This run uses the IHP SG13G2 PDK with a modified .lib file. The gates' delay, capacitance and power values were changed, so the results differ from those of the original IHP SG13G2. The other PDK files (.lef, .gds, wire RC) are unchanged.

File: src/rtl/instr_memaccess.sv
// Memory-access pipeline stage of the pipelined MIPS core.
// Takes the execute-stage bundle, issues at most one word load/store per
// instruction over a req/ack data-memory port, and registers the MEM/WB
// bundle. Upstream is held via memStall while a request is outstanding,
// and a bubble (all-zero bundle) is emitted on every stall cycle.
module instr_memaccess (
  input  logic        clk,
  input  logic        rst_n,
  input  logic [71:0] exbus,
  input  logic        exValid,
  input  logic        dmem_ack,
  input  logic [31:0] dmem_rdata,
  output logic        dmem_req,
  output logic        dmem_we,
  output logic [31:0] dmem_addr,
  output logic [31:0] dmem_wdata,
  output logic        memStall,
  output logic [70:0] membus,
  output logic [15:0] stallCount
);

  typedef enum logic {IDLE, BUSY} state_t;

  state_t      state_q;
  logic        dmem_req_q;
  logic        dmem_we_q;
  logic [31:0] dmem_addr_q;
  logic [31:0] dmem_wdata_q;
  logic [70:0] membus_q;
  logic [15:0] stall_count_q;
  logic [15:0] stall_count_d;

  // Execute-bundle fields
  logic [4:0]  ex_write_reg;
  logic [31:0] ex_alu_out;
  logic [31:0] ex_write_data;
  logic        ex_memto_reg;
  logic        ex_reg_write;
  logic        ex_mem_write;
  logic        is_memop;
  logic        is_load;

  assign ex_write_reg  = exbus[4:0];
  assign ex_alu_out    = exbus[36:5];
  assign ex_write_data = exbus[68:37];
  assign ex_memto_reg  = exbus[69];
  assign ex_reg_write  = exbus[70];
  assign ex_mem_write  = exbus[71];

  // A set memWrite overrides memtoReg, so the illegal combination is a store.
  assign is_memop = exValid & (ex_memto_reg | ex_mem_write);
  assign is_load  = ex_memto_reg & ~ex_mem_write;

  // Stall while a memop is being accepted or while waiting for the ack.
  always_comb begin
    memStall = 1'b0;
    if (state_q == IDLE) begin
      memStall = is_memop;
    end else begin
      memStall = ~dmem_ack;
    end
  end

  // Saturating stall-cycle counter next value.
  always_comb begin
    stall_count_d = stall_count_q;
    if (memStall && (stall_count_q != 16'hFFFF)) begin
      stall_count_d = stall_count_q + 16'd1;
    end
  end

  // Request/ack FSM with registered memory-port and MEM/WB outputs.
  always_ff @(posedge clk or negedge rst_n) begin
    if (!rst_n) begin
      state_q      <= IDLE;
      dmem_req_q   <= 1'b0;
      dmem_we_q    <= 1'b0;
      dmem_addr_q  <= 32'h0;
      dmem_wdata_q <= 32'h0;
      membus_q     <= 71'h0;
    end else begin
      case (state_q)
        IDLE: begin
          if (is_memop) begin
            dmem_req_q   <= 1'b1;
            dmem_we_q    <= ex_mem_write;
            dmem_addr_q  <= ex_alu_out;
            dmem_wdata_q <= ex_write_data;
            membus_q     <= 71'h0;
            state_q      <= BUSY;
          end else begin
            membus_q <= {ex_reg_write & exValid, ex_memto_reg & exValid,
                         32'h0, ex_alu_out, ex_write_reg};
          end
        end
        BUSY: begin
          if (dmem_ack) begin
            // exbus is still held by upstream, so it describes this access.
            membus_q   <= {ex_reg_write, is_load,
                           is_load ? dmem_rdata : 32'h0,
                           ex_alu_out, ex_write_reg};
            dmem_req_q <= 1'b0;
            state_q    <= IDLE;
          end else begin
            membus_q <= 71'h0;
          end
        end
        default: begin
          state_q    <= IDLE;
          dmem_req_q <= 1'b0;
        end
      endcase
    end
  end

  // Performance counter; only reset clears it.
  always_ff @(posedge clk or negedge rst_n) begin
    if (!rst_n) begin
      stall_count_q <= 16'h0;
    end else begin
      stall_count_q <= stall_count_d;
    end
  end

  assign dmem_req   = dmem_req_q;
  assign dmem_we    = dmem_we_q;
  assign dmem_addr  = dmem_addr_q;
  assign dmem_wdata = dmem_wdata_q;
  assign membus     = membus_q;
  assign stallCount = stall_count_q;

endmodule

File: config.mk
export PLATFORM = ihp-sg13g2
export DESIGN_NAME = instr_memaccess
export DESIGN_NICKNAME = d
export VERILOG_FILES = /design/src/rtl/instr_memaccess.sv
export SDC_FILE = /design/constraint.sdc
export NUM_CORES = 1
export LEC_CHECK = 0
export BUFFER_PORTS_ARGS = -buffer_cell sg13g2_buf_2
export CORE_ASPECT_RATIO = 0.6
export CORE_MARGIN = 20
export CORE_UTILIZATION = 50
export CTS_CLUSTER_DIAMETER = 150
export CTS_CLUSTER_SIZE = 8
export DETAILED_ROUTE_END_ITERATION = 8
export GPL_TIMING_DRIVEN = 1
export LIB_FILES = /design/modified/sg13g2_stdcell_typ_1p20V_25C.lib
export PLACE_DENSITY_LB_ADDON = 0.08
export SLEW_MARGIN = 20
export SYNTH_ARGS = -nofsm -noshare
export SYNTH_HDL_FRONTEND = slang
export SYNTH_SLANG_ARGS = --single-unit
File: constraint.sdc
create_clock -name clk -period 2.8 [get_ports clk]
set_clock_uncertainty 0.2 [all_clocks]
set_input_delay 0.84 -clock clk [delete_from_list [all_inputs] [get_ports clk]]
set_output_delay 0.84 -clock clk [all_outputs]
set_load 0.005 [all_outputs]
File: ihp-sg13g2_excerpts/config.mk
# From ihp-sg13g2/config.mk (excerpt)
# The design's config.mk overrides what is set with ?=.
export DONT_USE_CELLS += \
sg13g2_lgcp_1 \
sg13g2_sighold \
sg13g2_slgcp_1 \
sg13g2_dfrbp_2
export MIN_ROUTING_LAYER    ?= Metal2
export MAX_ROUTING_LAYER    ?= Metal5
File: ihp-sg13g2_excerpts/tech.lef
# From ihp-sg13g2/lef/sg13g2_tech.lef (excerpt)
LAYER Metal2
  TYPE ROUTING ;
  DIRECTION VERTICAL ;
  PITCH 0.48 ;
  WIDTH 0.20 ;
END Metal2
LAYER Metal3
  TYPE ROUTING ;
  DIRECTION HORIZONTAL ;
  PITCH 0.42 ;
  WIDTH 0.20 ;
END Metal3
LAYER Metal4
  TYPE ROUTING ;
  DIRECTION VERTICAL ;
  PITCH 0.48 ;
  WIDTH 0.20 ;
END Metal4
LAYER Metal5
  TYPE ROUTING ;
  DIRECTION HORIZONTAL ;
  PITCH 0.42 ;
  WIDTH 0.20 ;
END Metal5
# From ihp-sg13g2/lef/sg13g2_stdcell.lef (excerpt)
SITE CoreSite
  CLASS CORE ;
  SIZE 0.48 BY 3.78 ;
END CoreSite
File: ihp-sg13g2_excerpts/setRC.tcl
# From ihp-sg13g2/setRC.tcl (excerpt)
# kohm/um and pF/um, for estimates until the routed wires are extracted.
set_layer_rc -layer Metal2 -resistance 2.53519E-03 -capacitance 1.69121E-04
set_layer_rc -layer Metal3 -resistance 1.54329E-03 -capacitance 1.82832E-04
set_layer_rc -layer Metal4 -resistance 6.31424E-04 -capacitance 1.66454E-04
set_layer_rc -layer Metal5 -resistance 6.84051E-04 -capacitance 8.57431E-05
set_wire_rc -signal -resistance 2.07259E-03 -capacitance 1.73072E-04
set_wire_rc -clock -resistance 2.48603E-03 -capacitance 1.44812E-04
File: ihp-sg13g2_excerpts/modified/cells.lib
/* modified .lib: these are not the original PDK's values */
/* Excerpt of the modified library that the flow read. It holds, for a selection of cell families,
   the type with the most total area after synthesis (run 1). Some cells of the worst setup path
   after layout (run 1) are included. Delay tables are given for some arcs of that path, cut to the
   rows and columns near its slews and loads. Of an arc's conditions, only those that set its delay
   on the path are kept. Further tables are examples, with their first few index points only. Other
   cells, attributes and tables are omitted. */
/* /design/modified/sg13g2_stdcell_typ_1p20V_25C.lib (modified) */
library (sg13g2_stdcell_typ_1p20V_25C) {
  delay_model : table_lookup;
  capacitive_load_unit (1,pf);
  leakage_power_unit : "1pW";
  time_unit : "1ns";
  voltage_unit : "1V";
  nom_voltage : 1.2;
  power_lut_template (POWER_7x7ds1) {
    variable_1 : input_transition_time;
    variable_2 : total_output_net_capacitance;
  }
  lu_table_template (TIMING_DELAY_7x7ds1) {
    variable_1 : input_net_transition;
    variable_2 : total_output_net_capacitance;
  }
  power_lut_template (passive_POWER_7x1ds1) {
    variable_1 : input_transition_time;
  }
  cell (sg13g2_a21oi_1) {
    area : 9.072;
    cell_leakage_power : 49.2251;
    pin (Y) {
      direction : "output";
      function : "!((A1*A2)+B1)";
      max_capacitance : 0.3;
    }
    pin (A1) {
      direction : "input";
      capacitance : 0.00325503;
    }
    pin (A2) {
      direction : "input";
      capacitance : 0.00329345;
    }
    pin (B1) {
      direction : "input";
      capacitance : 0.00310855;
    }
  }
  cell (sg13g2_a22oi_1) {
    area : 10.8486;
    pin (Y) {
      direction : "output";
      function : "!((A1*A2)+(B1*B2))";
      max_capacitance : 0.3;
      timing () {
        related_pin : "B2";
        timing_sense : negative_unate;
        timing_type : combinational;
        when : "(A1 * !A2)";
        cell_fall (TIMING_DELAY_7x7ds1) {
          index_1 ("0.0966, 0.174");
          index_2 ("0.001, 0.0234, 0.039, 0.0648");
          values ( \
            "0.0365087, 0.103956, 0.143435, 0.207957", \
            "0.0452491, 0.125981, 0.167962, 0.233443" \
          );
        }
      }
    }
    pin (A1) {
      direction : "input";
      capacitance : 0.0033519;
    }
    pin (A2) {
      direction : "input";
      capacitance : 0.00334335;
    }
    pin (B1) {
      direction : "input";
      capacitance : 0.0032809;
    }
    pin (B2) {
      direction : "input";
      capacitance : 0.00325662;
    }
  }
  cell (sg13g2_and2_1) {
    area : 9.072;
    cell_leakage_power : 63.3006;
    pin (X) {
      direction : "output";
      function : "(A*B)";
      max_capacitance : 0.3;
      timing () {
        related_pin : "A";
        timing_sense : positive_unate;
        timing_type : combinational;
        cell_rise (TIMING_DELAY_7x7ds1) {
          index_1 ("0.0186, 0.0966");
          index_2 ("0.001, 0.0234");
          values ( \
            "0.0450823, 0.0918558", \
            "0.0669713, 0.114407" \
          );
        }
      }
      internal_power () {
        related_pin : "B";
        rise_power (POWER_7x7ds1) {
          index_1 ("0.0186, 0.0966, 0.174");
          index_2 ("0.001, 0.0234");
          values ( \
            "0.00476777, 0.00501333", \
            "0.00461735, 0.00483717", \
            "0.00458995, 0.00477319" \
          );
        }
      }
    }
    pin (A) {
      direction : "input";
      capacitance : 0.00261884;
    }
    pin (B) {
      direction : "input";
      capacitance : 0.0026122;
    }
  }
  cell (sg13g2_buf_2) {
    area : 9.072;
    pin (X) {
      direction : "output";
      function : "A";
      max_capacitance : 0.6;
      timing () {
        related_pin : "A";
        timing_sense : positive_unate;
        timing_type : combinational;
        cell_rise (TIMING_DELAY_7x7ds1) {
          index_1 ("0.0186, 0.0966");
          index_2 ("0.001, 0.0468, 0.078");
          values ( \
            "0.056629, 0.127464, 0.171667", \
            "0.0944435, 0.16637, 0.210524" \
          );
        }
      }
    }
    pin (A) {
      direction : "input";
      capacitance : 0.00233114;
    }
  }
  cell (sg13g2_buf_4) {
    area : 14.5152;
    cell_leakage_power : 219.28;
    pin (X) {
      direction : "output";
      function : "A";
      max_capacitance : 1.2;
    }
    pin (A) {
      direction : "input";
      capacitance : 0.00329491;
    }
  }
  cell (sg13g2_dfrbpq_1) {
    area : 48.9888;
    cell_leakage_power : 204.206;
    pin (Q) {
      direction : "output";
      function : "IQ";
      max_capacitance : 0.3;
      timing () {
        related_pin : "CLK";
        timing_sense : non_unate;
        timing_type : rising_edge;
        cell_rise (TIMING_DELAY_7x7ds1) {
          index_1 ("0.0186, 0.0966");
          index_2 ("0.001, 0.0234, 0.039");
          values ( \
            "0.114108, 0.161736, 0.193357", \
            "0.141535, 0.189582, 0.221288" \
          );
        }
      }
    }
    pin (CLK) {
      direction : "input";
      capacitance : 0.00274198;
      internal_power () {
        rise_power (passive_POWER_7x1ds1) {
          index_1 ("0.0186, 0.0966");
          values ( \
            "0.00983165, 0.00948784" \
          );
        }
      }
    }
    pin (D) {
      direction : "input";
      capacitance : 0.00140542;
    }
    pin (RESET_B) {
      direction : "input";
      capacitance : 0.00503579;
    }
    ff (IQ,IQN) {
      clear : "RESET_B'";
      clocked_on : "CLK";
      next_state : "D";
    }
  }
  cell (sg13g2_inv_1) {
    area : 5.4432;
    cell_leakage_power : 44.1022;
    pin (Y) {
      direction : "output";
      function : "!(A)";
      max_capacitance : 0.3;
    }
    pin (A) {
      direction : "input";
      capacitance : 0.00312552;
    }
  }
  cell (sg13g2_inv_2) {
    area : 7.2576;
    pin (Y) {
      direction : "output";
      function : "!(A)";
      max_capacitance : 0.6;
      timing () {
        related_pin : "A";
        timing_sense : negative_unate;
        timing_type : combinational;
        cell_rise (TIMING_DELAY_7x7ds1) {
          index_1 ("0.0966, 0.174");
          index_2 ("0.001, 0.0468");
          values ( \
            "0.0191882, 0.0722281", \
            "0.0235561, 0.0912598" \
          );
        }
      }
    }
    pin (A) {
      direction : "input";
      capacitance : 0.00618562;
    }
  }
  cell (sg13g2_mux2_1) {
    area : 18.144;
    cell_leakage_power : 137.95;
    pin (X) {
      direction : "output";
      function : "(!S*A0)+(S*A1)";
      max_capacitance : 0.3;
      timing () {
        related_pin : "A0";
        timing_sense : positive_unate;
        timing_type : combinational;
        cell_rise (TIMING_DELAY_7x7ds1) {
          index_1 ("0.0186, 0.0966");
          index_2 ("0.001, 0.0234, 0.039");
          values ( \
            "0.0458799, 0.0868911, 0.112669", \
            "0.0665036, 0.107708, 0.133542" \
          );
        }
      }
      internal_power () {
        related_pin : "S";
        rise_power (POWER_7x7ds1) {
          index_1 ("0.0186, 0.0966");
          index_2 ("0.001, 0.0234, 0.039");
          values ( \
            "0.00762449, 0.00794419, 0.00796729", \
            "0.00754776, 0.00785125, 0.00790031" \
          );
        }
      }
    }
    pin (A0) {
      direction : "input";
      capacitance : 0.00372594;
    }
    pin (A1) {
      direction : "input";
      capacitance : 0.00386538;
    }
    pin (S) {
      direction : "input";
      capacitance : 0.00676742;
    }
  }
  cell (sg13g2_nand4_1) {
    area : 10.8864;
    cell_leakage_power : 36.6287;
    pin (Y) {
      direction : "output";
      function : "!(A*B*C*D)";
      max_capacitance : 0.3;
      timing () {
        related_pin : "A";
        timing_sense : negative_unate;
        timing_type : combinational;
        cell_rise (TIMING_DELAY_7x7ds1) {
          index_1 ("0.0186, 0.0966, 0.174");
          index_2 ("0.001, 0.0234, 0.039");
          values ( \
            "0.021531, 0.0716944, 0.105851", \
            "0.041495, 0.105858, 0.141047", \
            "0.0514066, 0.133102, 0.172215" \
          );
        }
      }
    }
    pin (A) {
      direction : "input";
      capacitance : 0.00356008;
    }
    pin (B) {
      direction : "input";
      capacitance : 0.00373282;
    }
    pin (C) {
      direction : "input";
      capacitance : 0.00375605;
    }
    pin (D) {
      direction : "input";
      capacitance : 0.00371918;
    }
  }
  cell (sg13g2_nor2b_1) {
    area : 9.072;
    pin (Y) {
      direction : "output";
      function : "!(A+!B_N)";
      max_capacitance : 0.3;
      timing () {
        related_pin : "B_N";
        timing_sense : positive_unate;
        timing_type : combinational;
        cell_rise (TIMING_DELAY_7x7ds1) {
          index_1 ("0.0186, 0.0966");
          index_2 ("0.001, 0.0234");
          values ( \
            "0.0639826, 0.180847", \
            "0.0938318, 0.210917" \
          );
        }
      }
    }
    pin (A) {
      direction : "input";
      capacitance : 0.00277731;
    }
    pin (B_N) {
      direction : "input";
      capacitance : 0.00215263;
    }
  }
  cell (sg13g2_nor3_2) {
    area : 16.3296;
    cell_leakage_power : 77.9982;
    pin (Y) {
      direction : "output";
      function : "!(A+B+C)";
      max_capacitance : 0.6;
    }
    pin (A) {
      direction : "input";
      capacitance : 0.00547171;
    }
    pin (B) {
      direction : "input";
      capacitance : 0.00546421;
    }
    pin (C) {
      direction : "input";
      capacitance : 0.00529326;
    }
  }
  cell (sg13g2_o21ai_1) {
    area : 9.072;
    cell_leakage_power : 82.316;
    pin (Y) {
      direction : "output";
      function : "!((A1+A2)*B1)";
      max_capacitance : 0.3;
      timing () {
        related_pin : "A1";
        timing_sense : negative_unate;
        timing_type : combinational;
        cell_rise (TIMING_DELAY_7x7ds1) {
          index_1 ("0.0186, 0.0966");
          index_2 ("0.001, 0.0234, 0.039");
          values ( \
            "0.0681783, 0.2281, 0.337604", \
            "0.0972553, 0.261153, 0.370945" \
          );
        }
      }
    }
    pin (A1) {
      direction : "input";
      capacitance : 0.00320297;
    }
    pin (A2) {
      direction : "input";
      capacitance : 0.00317357;
    }
    pin (B1) {
      direction : "input";
      capacitance : 0.00304915;
    }
  }
  cell (sg13g2_or2_1) {
    area : 9.072;
    cell_leakage_power : 45.958;
    pin (X) {
      direction : "output";
      function : "(A+B)";
      max_capacitance : 0.3;
      timing () {
        related_pin : "A";
        timing_sense : positive_unate;
        timing_type : combinational;
        cell_rise (TIMING_DELAY_7x7ds1) {
          index_1 ("0.0186, 0.0966");
          index_2 ("0.001, 0.0234");
          values ( \
            "0.0377657, 0.0819685", \
            "0.0626654, 0.107219" \
          );
        }
      }
    }
    pin (A) {
      direction : "input";
      capacitance : 0.0029625;
    }
    pin (B) {
      direction : "input";
      capacitance : 0.00275654;
    }
  }
  cell (sg13g2_xnor2_1) {
    area : 14.5152;
    cell_leakage_power : 153.866;
    pin (Y) {
      direction : "output";
      function : "!(A^B)";
      max_capacitance : 0.3;
      timing () {
        related_pin : "A";
        timing_sense : non_unate;
        timing_type : combinational;
        cell_rise (TIMING_DELAY_7x7ds1) {
          index_1 ("0.0186, 0.0966");
          index_2 ("0.001, 0.0234");
          values ( \
            "0.0397092, 0.136083", \
            "0.0598146, 0.159566" \
          );
        }
      }
    }
    pin (A) {
      direction : "input";
      capacitance : 0.00528448;
    }
    pin (B) {
      direction : "input";
      capacitance : 0.00478301;
    }
  }
}
Results with the modified .lib:
[Cells and area after synthesis (run 1), for the excerpt's cell types]
Cells by type
  dfrbpq_1: number 154, area 7544.3 sq um
  mux2_1: number 69, area 1251.9 sq um
  and2_1: number 74, area 671.3 sq um
  buf_4: number 9, area 130.6 sq um
  a21oi_1: number 8, area 72.6 sq um
  nand4_1: number 6, area 65.3 sq um
  inv_1: number 9, area 49.0 sq um
  xnor2_1: number 3, area 43.5 sq um
  nor3_2: number 2, area 32.7 sq um
  buf_2: number 3, area 27.2 sq um
  o21ai_1: number 3, area 27.2 sq um
  a22oi_1: number 2, area 21.7 sq um
  nor2b_1: number 2, area 18.1 sq um
  or2_1: number 2, area 18.1 sq um
  inv_2: number 1, area 7.3 sq um
  other types (16): number 38, area 420.9 sq um
  all cells: number 385, area 10401.9 sq um

[Worst setup path after layout (run 1), arc by arc]
Loads are pin plus wire capacitance. Wire resistance can move a delay away from a plain table lookup.
Start of the path
  path type: input port to output port
  input arrival: 0.8400 ns
Arc by arc
  buf_2: pins A to X, transitions rise to rise, input wire delay 0.0001 ns, slew at the input 0.0002 ns, load capacitance 0.0121 pF, arc delay 0.0647 ns, arrival at the output 0.9048 ns
  nor2b_1: pins B_N to Y, transitions rise to rise, input wire delay 0.0001 ns, slew at the input 0.0348 ns, load capacitance 0.0150 pF, arc delay 0.1430 ns, arrival at the output 1.0479 ns
  a22oi_1: pins B2 to Y, transitions rise to fall, input wire delay 0.0001 ns, slew at the input 0.1254 ns, load capacitance 0.0311 pF, arc delay 0.1314 ns, arrival at the output 1.1794 ns
  inv_2: pins A to Y, transitions fall to rise, input wire delay 0.0009 ns, slew at the input 0.1222 ns, load capacitance 0.0378 pF, arc delay 0.0664 ns, arrival at the output 1.2468 ns
  buf_2: pins A to X, transitions rise to rise, input wire delay 0.0010 ns, slew at the input 0.0597 ns, load capacitance 0.0124 pF, arc delay 0.0943 ns, arrival at the output 1.3421 ns
At the end point
  arrival: 1.3423 ns
  data required time: 1.7600 ns
  slack: 0.4177 ns

Results with the modified .lib:
==> results.toml, run 1 <==
[logic_synthesis]
ys_seq_area_frac = 0.7253
syn_nets = 493
netlist.area_leader.share = 0.7253
ys_ff_latch = 154
synth_cells = 385
yosysWarnings = 1
syn_area_per_cell_sq_um = 27.02
synth.area.top_cells = "dfrbpq_1 73%, mux2_1 12%, and2_1 6.5%, buf_4 1.3%, a21oi_1 0.70%"
synth.distinct_cells = 31
syn_area_sq_um = 10400
yosysTopAreaCell = "dfrbpq_1"

[clock_tree]
postCtsSetupRepairBufs = 0
cts.clk_slew.worst_paths_ps = 30
clockRootBuffer = "buf_8"
ctsHoldBuffers = 0
cts_tree = "done"
clock_sinks = 154
clk_latency_ps = 350
numCtsBuffers = 49
cts_buffer_depth = 3
cts.htree.levels = 5
cts_resized = 0

[sta]
finalSetupViolations = 0
layout_worst_path_cycle_share = 0.8508
slew_viol_final = 0
relSlewSlack = 0.8707
fin_ws_ps = 417.7
final_hold_viol_count = 0
period_minus_slack_ps = 2382
hold_ws_ps = 10.24
fmax_mhz = 419.8
drv_fanout = 1
worstMarginPinSlew_ps = 324.1
rsz0062_at_grt = "no"
tns_ps = 0

[grt]
grt_pass1_wl_microns = 37140
busiest_layer = "Metal2"
grt_use_metal3 = 0.1503
grt_max_degree = 17
grt_pass1_vias = 4626
antenna_found_initial = 0
grt_use_metal4 = 0.001014
metal2_usage = 0.2483
grt_usage = 0.09720
grt_overflow = 0

[pwr]
power_frac_clock = 0.397
p_sw_mw = 1.167
power_density_nw_per_um2 = 445.7
power_mw = 6.438
leakage_nw = 211.8
pwr-share-seq = 0.494
internal-power_mw = 5.270
share_comb_of_total_power = 0.109
ir_drop_mv = 7.427
power_switching_share = 0.1813

[setup_path]
reg2reg_slack_ps = 1420
worstPathMaxFanout = 8
rr_startpoint = "state_q"
critical_path_class = "input port to primary output"
crit_path_end_kind = "primary output"
crit_path_start = "exValid"
cp_common_cell = "buf_2"
cpPeakStageDelay_ps = 140
cp.buffers_inverters = 3
cp.required_ps = 1760
crit_family = "buffers and inverters"
cp_slowest_cell = "nor2b_1"
start_kind = "input port"
worstPathCellList = "buf_2 -> nor2b_1 -> a22oi_1 -> inv_2 -> buf_2"
rr_worst_depth = 6
worstReg2RegEnd = "stallCount[10]"
worstPathArrival_ps = 1340

[hold_path]
min_from = "dmem_we"
hold_end = "dmem_we"
hold_class = "flop to flop"
worst_hold_path.num_cells = 2

[routing]
vias = 4155
metal3_length_microns = 10870
post_drt_wl_per_cell_microns = 34.61
drc = 0
viasPerCell = 5.661
drt_iter0_drc = 164
firstDrtPassIters = 4
wl_metal4_microns = 381
wl_microns = 25400
ant_nets = 0
wl_metal2_microns = 14140

[die]
ioPinCount = 262
rows = 28
die-area_sq_um = 34320
die_h_microns = 151.7
die_width_microns = 226.2
tapCellCount = 0
initial_core_util = 0.5291
core_sq_um = 19660

[status]
violations = "max-fanout violations"
run_status = "finished, violations left"

[place]
portBuffers = 261
gp_congestion = 0.5800
pre_cts_ws_ps = 403.7
dp_hpwl_microns = 20190
dpl-instance-area_sq_um = 12910
dp.cells = 679

[flow_run]
maxCapViolations = 0

[cells_and_area]
final_cell_area_sq_um = 14440
area_growth_pct = 38.86
final_util = 0.7347
nets = 838
final_layout_size_suffix_gt1_frac = 0.4332
num_antenna_cells = 0
fin_cells = 734
synthesized netlist by cell type, drive strengths merged:
master	instances
nand2	6
dfrbpq	154
nor4	4
nand4	6
inv	10
and3	5
nor3	4
or2	2
buf	19
and2	74
and4	2
a21oi	8
nor2	3
o21ai	3
nand3	2
mux2	70
xnor2	3
xor2	1
nor2b	2
a21o	1
nand2b	4
a22oi	2
worst max-delay path by stage:
stage | cells after the start | end | slack [ps]
2_1_floorplan | 5 | memStall | 550
3_3_place_gp | 5 | memStall | 430
3_5_place_dp | 5 | memStall | 400
4_1_cts | 5 | memStall | 400
5_1_grt | 5 | memStall | 360
6_report | 5 | memStall | 420
power groups by stage:
stage               sequential, mW  combinational, mW  clock [mW]
floorplan                     3.17              0.262           0
global placement              3.18              0.700           0
detailed placement            3.19              0.710           0
CTS                           3.18              0.717        2.57
global route                  3.20              0.771        2.67
finish                        3.18              0.701        2.56
per-layer routing:
layer | vias to the layer above | part of all wire
Metal1 | 2121 | -
Metal2 | 1977 | 0.56
Metal3 | 55 | 0.43
Metal4 | 2 | 0.015
Metal5 | - | 0.00035
logic make-up (layout without fill, tap and decap cells):
kind of cell    Yosys count  after routing  share of synthesized area
flops                   154            154                     0.7253
simple gates            114            114                     0.1054
mux                      70             70                     0.1223
buf+inv                  29            378                    0.02861
compound gates           14             14                    0.01290
xor+xnor                  4              4                   0.005582
flip-flops by register name, summed over array words and instances, names as in the netlist:
name / cells
dmem_req: 1
stallCount: 16
membus: 71
dmem_addr: 32
state_q: 1
dmem_we: 1
dmem_wdata: 32
tightest hold or removal path, cell delays in order, from the launching register on:
cell and delay [ps]:
dfrbpq_1 130, a22oi_1 40, inv_1 20
cell type report:
| class | count | area, sq um |
|---|---|---|
| Sequential cell | 154 | 7544 |
| Fill cell | 801 | 5216 |
| Timing Repair Buffer | 313 | 2747 |
| Multi-Input combinational cell | 202 | 2560 |
| Clock buffer | 49 | 1504 |
| Inverter | 10 | 56.25 |
| Clock inverter | 6 | 32.66 |
placed cells by master (no fill, tap or decap), drive strengths merged:
cell type	Yosys	routed
nor3	4	4
nand2b	4	4
mux2	70	70
and4	2	2
buf	19	362
and2	74	74
xor2	1	1
dfrbpq	154	154
nor2b	2	2
xnor2	3	3
nand2	6	6
a21o	1	1
nor2	3	3
o21ai	3	3
nand3	2	2
and3	5	5
inv	10	16
a21oi	8	8
a22oi	2	2
nor4	4	4
nand4	6	6
or2	2	2
Power figures use the tool's default switching activity.
==> run 2, diff against run 1 <==
--- a/config.mk
+++ b/config.mk
@@ -9,6 +9,7 @@
 export CORE_ASPECT_RATIO = 0.6
 export CORE_MARGIN = 20
 export CORE_UTILIZATION = 50
+export CTS_BUF_LIST = sg13g2_buf_8
 export CTS_CLUSTER_DIAMETER = 150
 export CTS_CLUSTER_SIZE = 8
 export DETAILED_ROUTE_END_ITERATION = 8
==> constraint.sdc (replaced) <==
create_clock -name clk -period 3.05 [get_ports clk]
set_clock_uncertainty 0.2 [all_clocks]
set_input_delay 0.915 -clock clk [delete_from_list [all_inputs] [get_ports clk]]
set_output_delay 0.915 -clock clk [all_outputs]
set_load 0.005 [all_outputs]
Results with the modified .lib:
==> run 2 against run 1 <==
Net effect: the flow still finishes with violations (max-fanout violations); routed wire length down 4.6%; global-route usage fell by 0.40 points; sequential share of layout area rose by 1.4 points; worst setup slack better by 140 ps; hold slack lost 1.3 ps; flip-flop and latch count is the same; critical path type unchanged; largest power group unchanged.
==> results.toml, run 2 (synthesis gave the netlist of run 1 again) <==
[cells_and_area]
fin_cells = 731
area_growth_pct = 35.30
nFillCells = 830
final_layout_size_suffix_gt1_frac = 0.4350
nets = 835
final_util = 0.7159
regArea_sq_um = 7544
multiInputGateArea_sq_um = 2560
final_cell_mix = "262 x buf_2, 154 x dfrbpq_1, 74 x and2_1"
final_cell_area_sq_um = 14070
largest_reg_flops = 71
num_antenna_cells = 0
final_common_cell = "buf_2"

[grt]
grt_usage = 0.09321
grt_pass1_wl_microns = 35770
antenna_found_initial = 0
grt_overflow = 0
grt_max_degree = 17
grt_pass1_vias = 4495

[die]
ioPinCount = 262
initial_core_util = 0.5291
rows = 28
core_sq_um = 19660
die_h_microns = 151.7
die_width_microns = 226.2
die-area_sq_um = 34320
tapCellCount = 0

[setup_path]
worstPathArrival_ps = 1380
crit_path_end_kind = "primary output"
cp.required_ps = 1930
cp_common_cell = "buf_2"
critical_path_class = "input port to primary output"
cpPeakStageDelay_ps = 150
worstPathCellList = "buf_2 -> nor2b_1 -> a22oi_1 -> inv_2 -> buf_2"
start_kind = "input port"
worstPathMaxFanout = 6
cp_slowest_cell = "a22oi_1"

[sta]
tns_ps = 0
layout_worst_path_cycle_share = 0.8164
worstMarginPinSlew_ps = 319.5
drv_fanout = 1
relSlewSlack = 0.8726
fmax_mhz = 401.6
finalSetupViolations = 0
final_hold_viol_count = 0
fin_ws_ps = 559.9
slew_viol_final = 0
hold_ws_ps = 8.894
rsz0062_at_grt = "no"
period_minus_slack_ps = 2490

[routing]
post_drt_wl_per_cell_microns = 33.16
viasPerCell = 5.546
ant_nets = 0
drc = 0
vias = 4054
firstDrtPassIters = 5
wl_microns = 24240
drt_iter0_drc = 158

[status]
run_status = "finished, violations left"
violations = "max-fanout violations"

[flow_run]
maxCapViolations = 0

[clock_tree]
cts.clk_slew.worst_paths_ps = 20
clockRootBuffer = "buf_8"
cts_tree = "done"
cts_resized = 0
ctsHoldBuffers = 0
postCtsSetupRepairBufs = 0
cts_buffer_depth = 3
cts.htree.levels = 5
clk_latency_ps = 290
numCtsBuffers = 49
clock_sinks = 154

[pwr]
leakage_nw = 214.1
power_density_nw_per_um2 = 385.2
ir_drop_mv = 3.925
power_mw = 5.422

[place]
gp_congestion = 0.5769
dp.cells = 676
dp_hpwl_microns = 19550
pre_cts_ws_ps = 549.4
portBuffers = 261
dpl-instance-area_sq_um = 12890

[hold_path]
hold_class = "flop to flop"
==> run 2: changes by cell type in the layout (fill, tap and decap cells not counted) <==
cell    previous run  this run
buf_8             33        49
buf_16            16         0
buf_1             51        48
==> run 2: cell type report <==
| cell class | instances | area share |
|---|---|---|
| Multi-Input combinational cell | 202 | 0.1819 |
| Sequential cell | 154 | 0.5360 |
| Clock inverter | 6 | 0.002320 |
| Timing Repair Buffer | 310 | 0.1936 |
| Clock buffer | 49 | 0.08212 |
| Inverter | 10 | 0.003996 |
==> run 2: routing by layer <==
| metal | routed length [microns] | up-vias | global-route usage | share of wire |
|---|---|---|---|---|
| Metal5 | 0 | - | 0 | 0 |
| Metal4 | 389 | 0 | 0 | 0.016 |
| Metal3 | 10750 | 57 | 0.1506 | 0.44 |
| Metal1 | - | 2115 | - | - |
| Metal2 | 13110 | 1882 | 0.2307 | 0.54 |
==> run 2: path summary, 6_finish.rpt <==
path / startpoint / end / slack (ps) / cells after the start
max reg2reg: state_q / membus[25] / 1680 / 6
min in group asynchronous: rst_n / dmem_wdata[23] / 660 / 1
max: exValid / memStall / 560 / 5
min: dmem_we / dmem_we / 9 / 2
max in group asynchronous: rst_n / membus[43] / 1350 / 4
min reg2reg: dmem_we / dmem_we / 9 / 2
==> run 2: where the power goes <==
part / total (mW) / internal (mW) / switching, mW
Clock: 1.87 / 1.28 / 0.586
Combinational: 0.638 / 0.357 / 0.281
Sequential: 2.91 / 2.79 / 0.128
Total: 5.42 / 4.43 / 0.995
==> run 2: worst max-delay path, delay by kind of cell <==
family | cells | cell delay [ps]
compound gates | 1 | 150
buf+inv | 3 | 170
simple gates | 1 | 130
==> run 3, diff against run 2 <==
--- a/config.mk
+++ b/config.mk
@@ -5,10 +5,11 @@
 export SDC_FILE = /design/constraint.sdc
 export NUM_CORES = 1
 export LEC_CHECK = 0
+export ABC_AREA = 1
 export BUFFER_PORTS_ARGS = -buffer_cell sg13g2_buf_2
 export CORE_ASPECT_RATIO = 0.6
 export CORE_MARGIN = 20
-export CORE_UTILIZATION = 50
+export CORE_UTILIZATION = 45
 export CTS_BUF_LIST = sg13g2_buf_8
 export CTS_CLUSTER_DIAMETER = 150
 export CTS_CLUSTER_SIZE = 8
==> constraint.sdc (replaced) <==
create_clock -name clk -period 2.25 [get_ports clk]
set_clock_uncertainty 0.2 [all_clocks]
set_input_delay 0.675 -clock clk [delete_from_list [all_inputs] [get_ports clk]]
set_output_delay 0.675 -clock clk [all_outputs]
set_load 0.005 [all_outputs]
Results with the modified .lib:
==> run 3 against run 2 <==
Net effect: the run still ends with max-fanout violations unresolved; worst setup slack got worse by 340 ps; flip-flop and latch count unchanged; critical path depth grew 2; combinational power increased by 24%; sequential power rose by 33%; non-clock buffer count grew 5; routed wire length up 2.2%; largest cell class unchanged.
==> results.toml, run 3 <==
[cells_and_area]
num_antenna_cells = 0
final_common_cell = "buf_2"
nets = 900
fin_cells = 796
area_growth_pct = 36.10
final_layout_size_suffix_gt1_frac = 0.3970
largest_reg_flops = 71
final_cell_mix = "261 x buf_2, 154 x dfrbpq_1, 79 x nand2_1"

[sta]
relSlewSlack = 0.8858
rsz0062_at_grt = "no"
worstMarginPinSlew_ps = 286.4
drv_fanout = 1
slew_viol_final = 0
finalSetupViolations = 0
tns_ps = 0
fmax_mhz = 491.6
final_hold_viol_count = 0
layout_worst_path_cycle_share = 0.9041
period_minus_slack_ps = 2034

[hold_path]
hold_class = "flop to flop"

[setup_path]
worstPathCellList = "buf_2 -> nor2b_1 -> nand2_1 -> inv_1 -> a21oi_1 -> inv_1 -> buf_2"
start_kind = "input port"
crit_path_end_kind = "primary output"
worstPathArrival_ps = 1160
crit_family = "buffers and inverters"
cp.buffers_inverters = 4
cp_slowest_cell = "nor2b_1"
cpPeakStageDelay_ps = 120
worstPathMaxFanout = 5
cp.required_ps = 1370
critical_path_class = "input port to primary output"

[grt]
grt_pass1_vias = 4634
antenna_found_initial = 0
grt_max_degree = 17
grt_pass1_wl_microns = 35970
grt_overflow = 0
grt_usage = 0.08574

[routing]
post_drt_wl_per_cell_microns = 31.13
wl_metal2_microns = 13720
wl_metal4_microns = 93
firstDrtPassIters = 4
wl_microns = 24780
drc = 0
highest_layer = "Metal4"
drt_iter0_drc = 134
ant_nets = 0
metal3_length_microns = 10970
viasPerCell = 5.161
vias = 4108

[status]
run_status = "finished, violations left"
violations = "max-fanout violations"

[pwr]
share_comb_of_total_power = 0.110
power_density_nw_per_um2 = 502.2
pwr-share-seq = 0.537
power_frac_clock = 0.352
leakage_nw = 274.2
power_switching_share = 0.1800
p_sw_mw = 1.295
internal-power_mw = 5.898
ir_drop_mv = 8.369

[logic_synthesis]
synth_compound_area_frac = 0.009993
synthMostInstantiatedCell = "dfrbpq_1"
netlist.area_leader.share = 0.7169
synth_cells = 442
synthMuxAreaShare = 0.1103
synth.distinct_cells = 20
syn_area_per_cell_sq_um = 23.81
synth_commonest_cells = "154 x dfrbpq_1, 79 x nand2_1, 64 x mux2_1"
synth_comb_area_leader = "multiplexers"
synthFlopType = "dfrbpq_1"
syn_area_sq_um = 10520
synth.area.top_cells = "dfrbpq_1 72%, mux2_1 11%, nand2_1 5.4%, inv_1 2.8%, and2_1 2.8%"
yosysTopAreaCell = "dfrbpq_1"
ys_seq_area_frac = 0.7169
synthSimpleGateAreaFrac = 0.1028
syn_nets = 550
synth_xor_area_frac = 0.01793
ys_ff_latch = 154
yosysWarnings = 1

[clock_tree]
cts_tree = "done"
numCtsBuffers = 49
postCtsSetupRepairBufs = 0
cts.htree.levels = 5
clk_latency_ps = 290
cts.clk_slew.worst_paths_ps = 30
clock_sinks = 154
clockRootBuffer = "buf_8"
cts_buffer_depth = 3
ctsHoldBuffers = 0
cts_resized = 0

[die]
initial_core_util = 0.4715
die_h_microns = 158.5
core_sq_um = 22320
tapCellCount = 0
die-area_sq_um = 37620
die_width_microns = 237.4
ioPinCount = 262
rows = 30

[place]
dp_hpwl_microns = 20230
dp.cells = 741
portBuffers = 261
gp_congestion = 0.5965

[flow_run]
maxCapViolations = 0
[run 3: layer usage]
| layer | up-vias | GRT usage |
|---|---|---|
| Metal5 | - | 0 |
| Metal4 | 0 | 0 |
| Metal3 | 24 | 0.1366 |
| Metal2 | 1862 | 0.2134 |
| Metal1 | 2222 | - |
[run 3: final timing paths]
kind,start,depth (start not counted),slack [ps],end
min reg2reg,dmem_we,2,10,dmem_we
max in group asynchronous,rst_n,3,910,membus[5]
max,exValid,7,220,memStall
min,dmem_we,2,10,dmem_we
max reg2reg,stallCount[0],11,510,stallCount[9]
min in group asynchronous,rst_n,2,560,membus[40]
[run 3: power by group through the flow]
stage	clock network (mW)	registers, mW	logic, mW
3_3_place_gp	0	3.89	0.796
5_1_grt	2.67	3.89	0.876
6_report	2.53	3.86	0.794
2_1_floorplan	0	3.87	0.281
4_1_cts	2.56	3.87	0.816
3_5_place_dp	0	3.89	0.811
[run 3: kinds of logic after synthesis]
group / count (synthesis)
XOR/XNOR: 13
flip-flops: 154
multiplexers: 64
AO/OA/AOI/OAI: 10
buffers and inverters: 70
AND/OR/NAND/NOR: 131
[run 3: layout make-up]
| type | count | area, sq um |
|---|---|---|
| Fill cell | 1062 | 7994 |
| Sequential cell | 154 | 7544 |
| Timing Repair Buffer | 315 | 2760 |
| Multi-Input combinational cell | 218 | 2537 |
| Clock buffer | 49 | 1156 |
| Inverter | 54 | 293.9 |
| Clock inverter | 6 | 32.66 |
[run 3: worst min-delay path: cells and delay by family (launching register included)]
family / cells / cell delay (ps)
DFF: 1 / 130
AOI/OAI and AO/OA: 1 / 40
buffers and inverters: 1 / 20
[run 3: stage by stage]
step / setup slack (ps) / hold WS, ps / power [mW] / instance area [sq um] / util
final: 215.9 / 9.541 / 7.192 / 14320 / 0.6418
after global routing: 150.8 / 18.19 / 7.441 / 14320 / 0.6418
after CTS: 214.3 / 10.72 / 7.240 / 14320 / 0.6418
after detailed placement: 176.8 / 4.918 / 4.701 / 13130 / 0.5885
after global placement: 239.8 / 2.788 / 4.682 / 13130 / 0.5885
after floorplan: 435.6 / -5.740 / 4.152 / 10520 / -
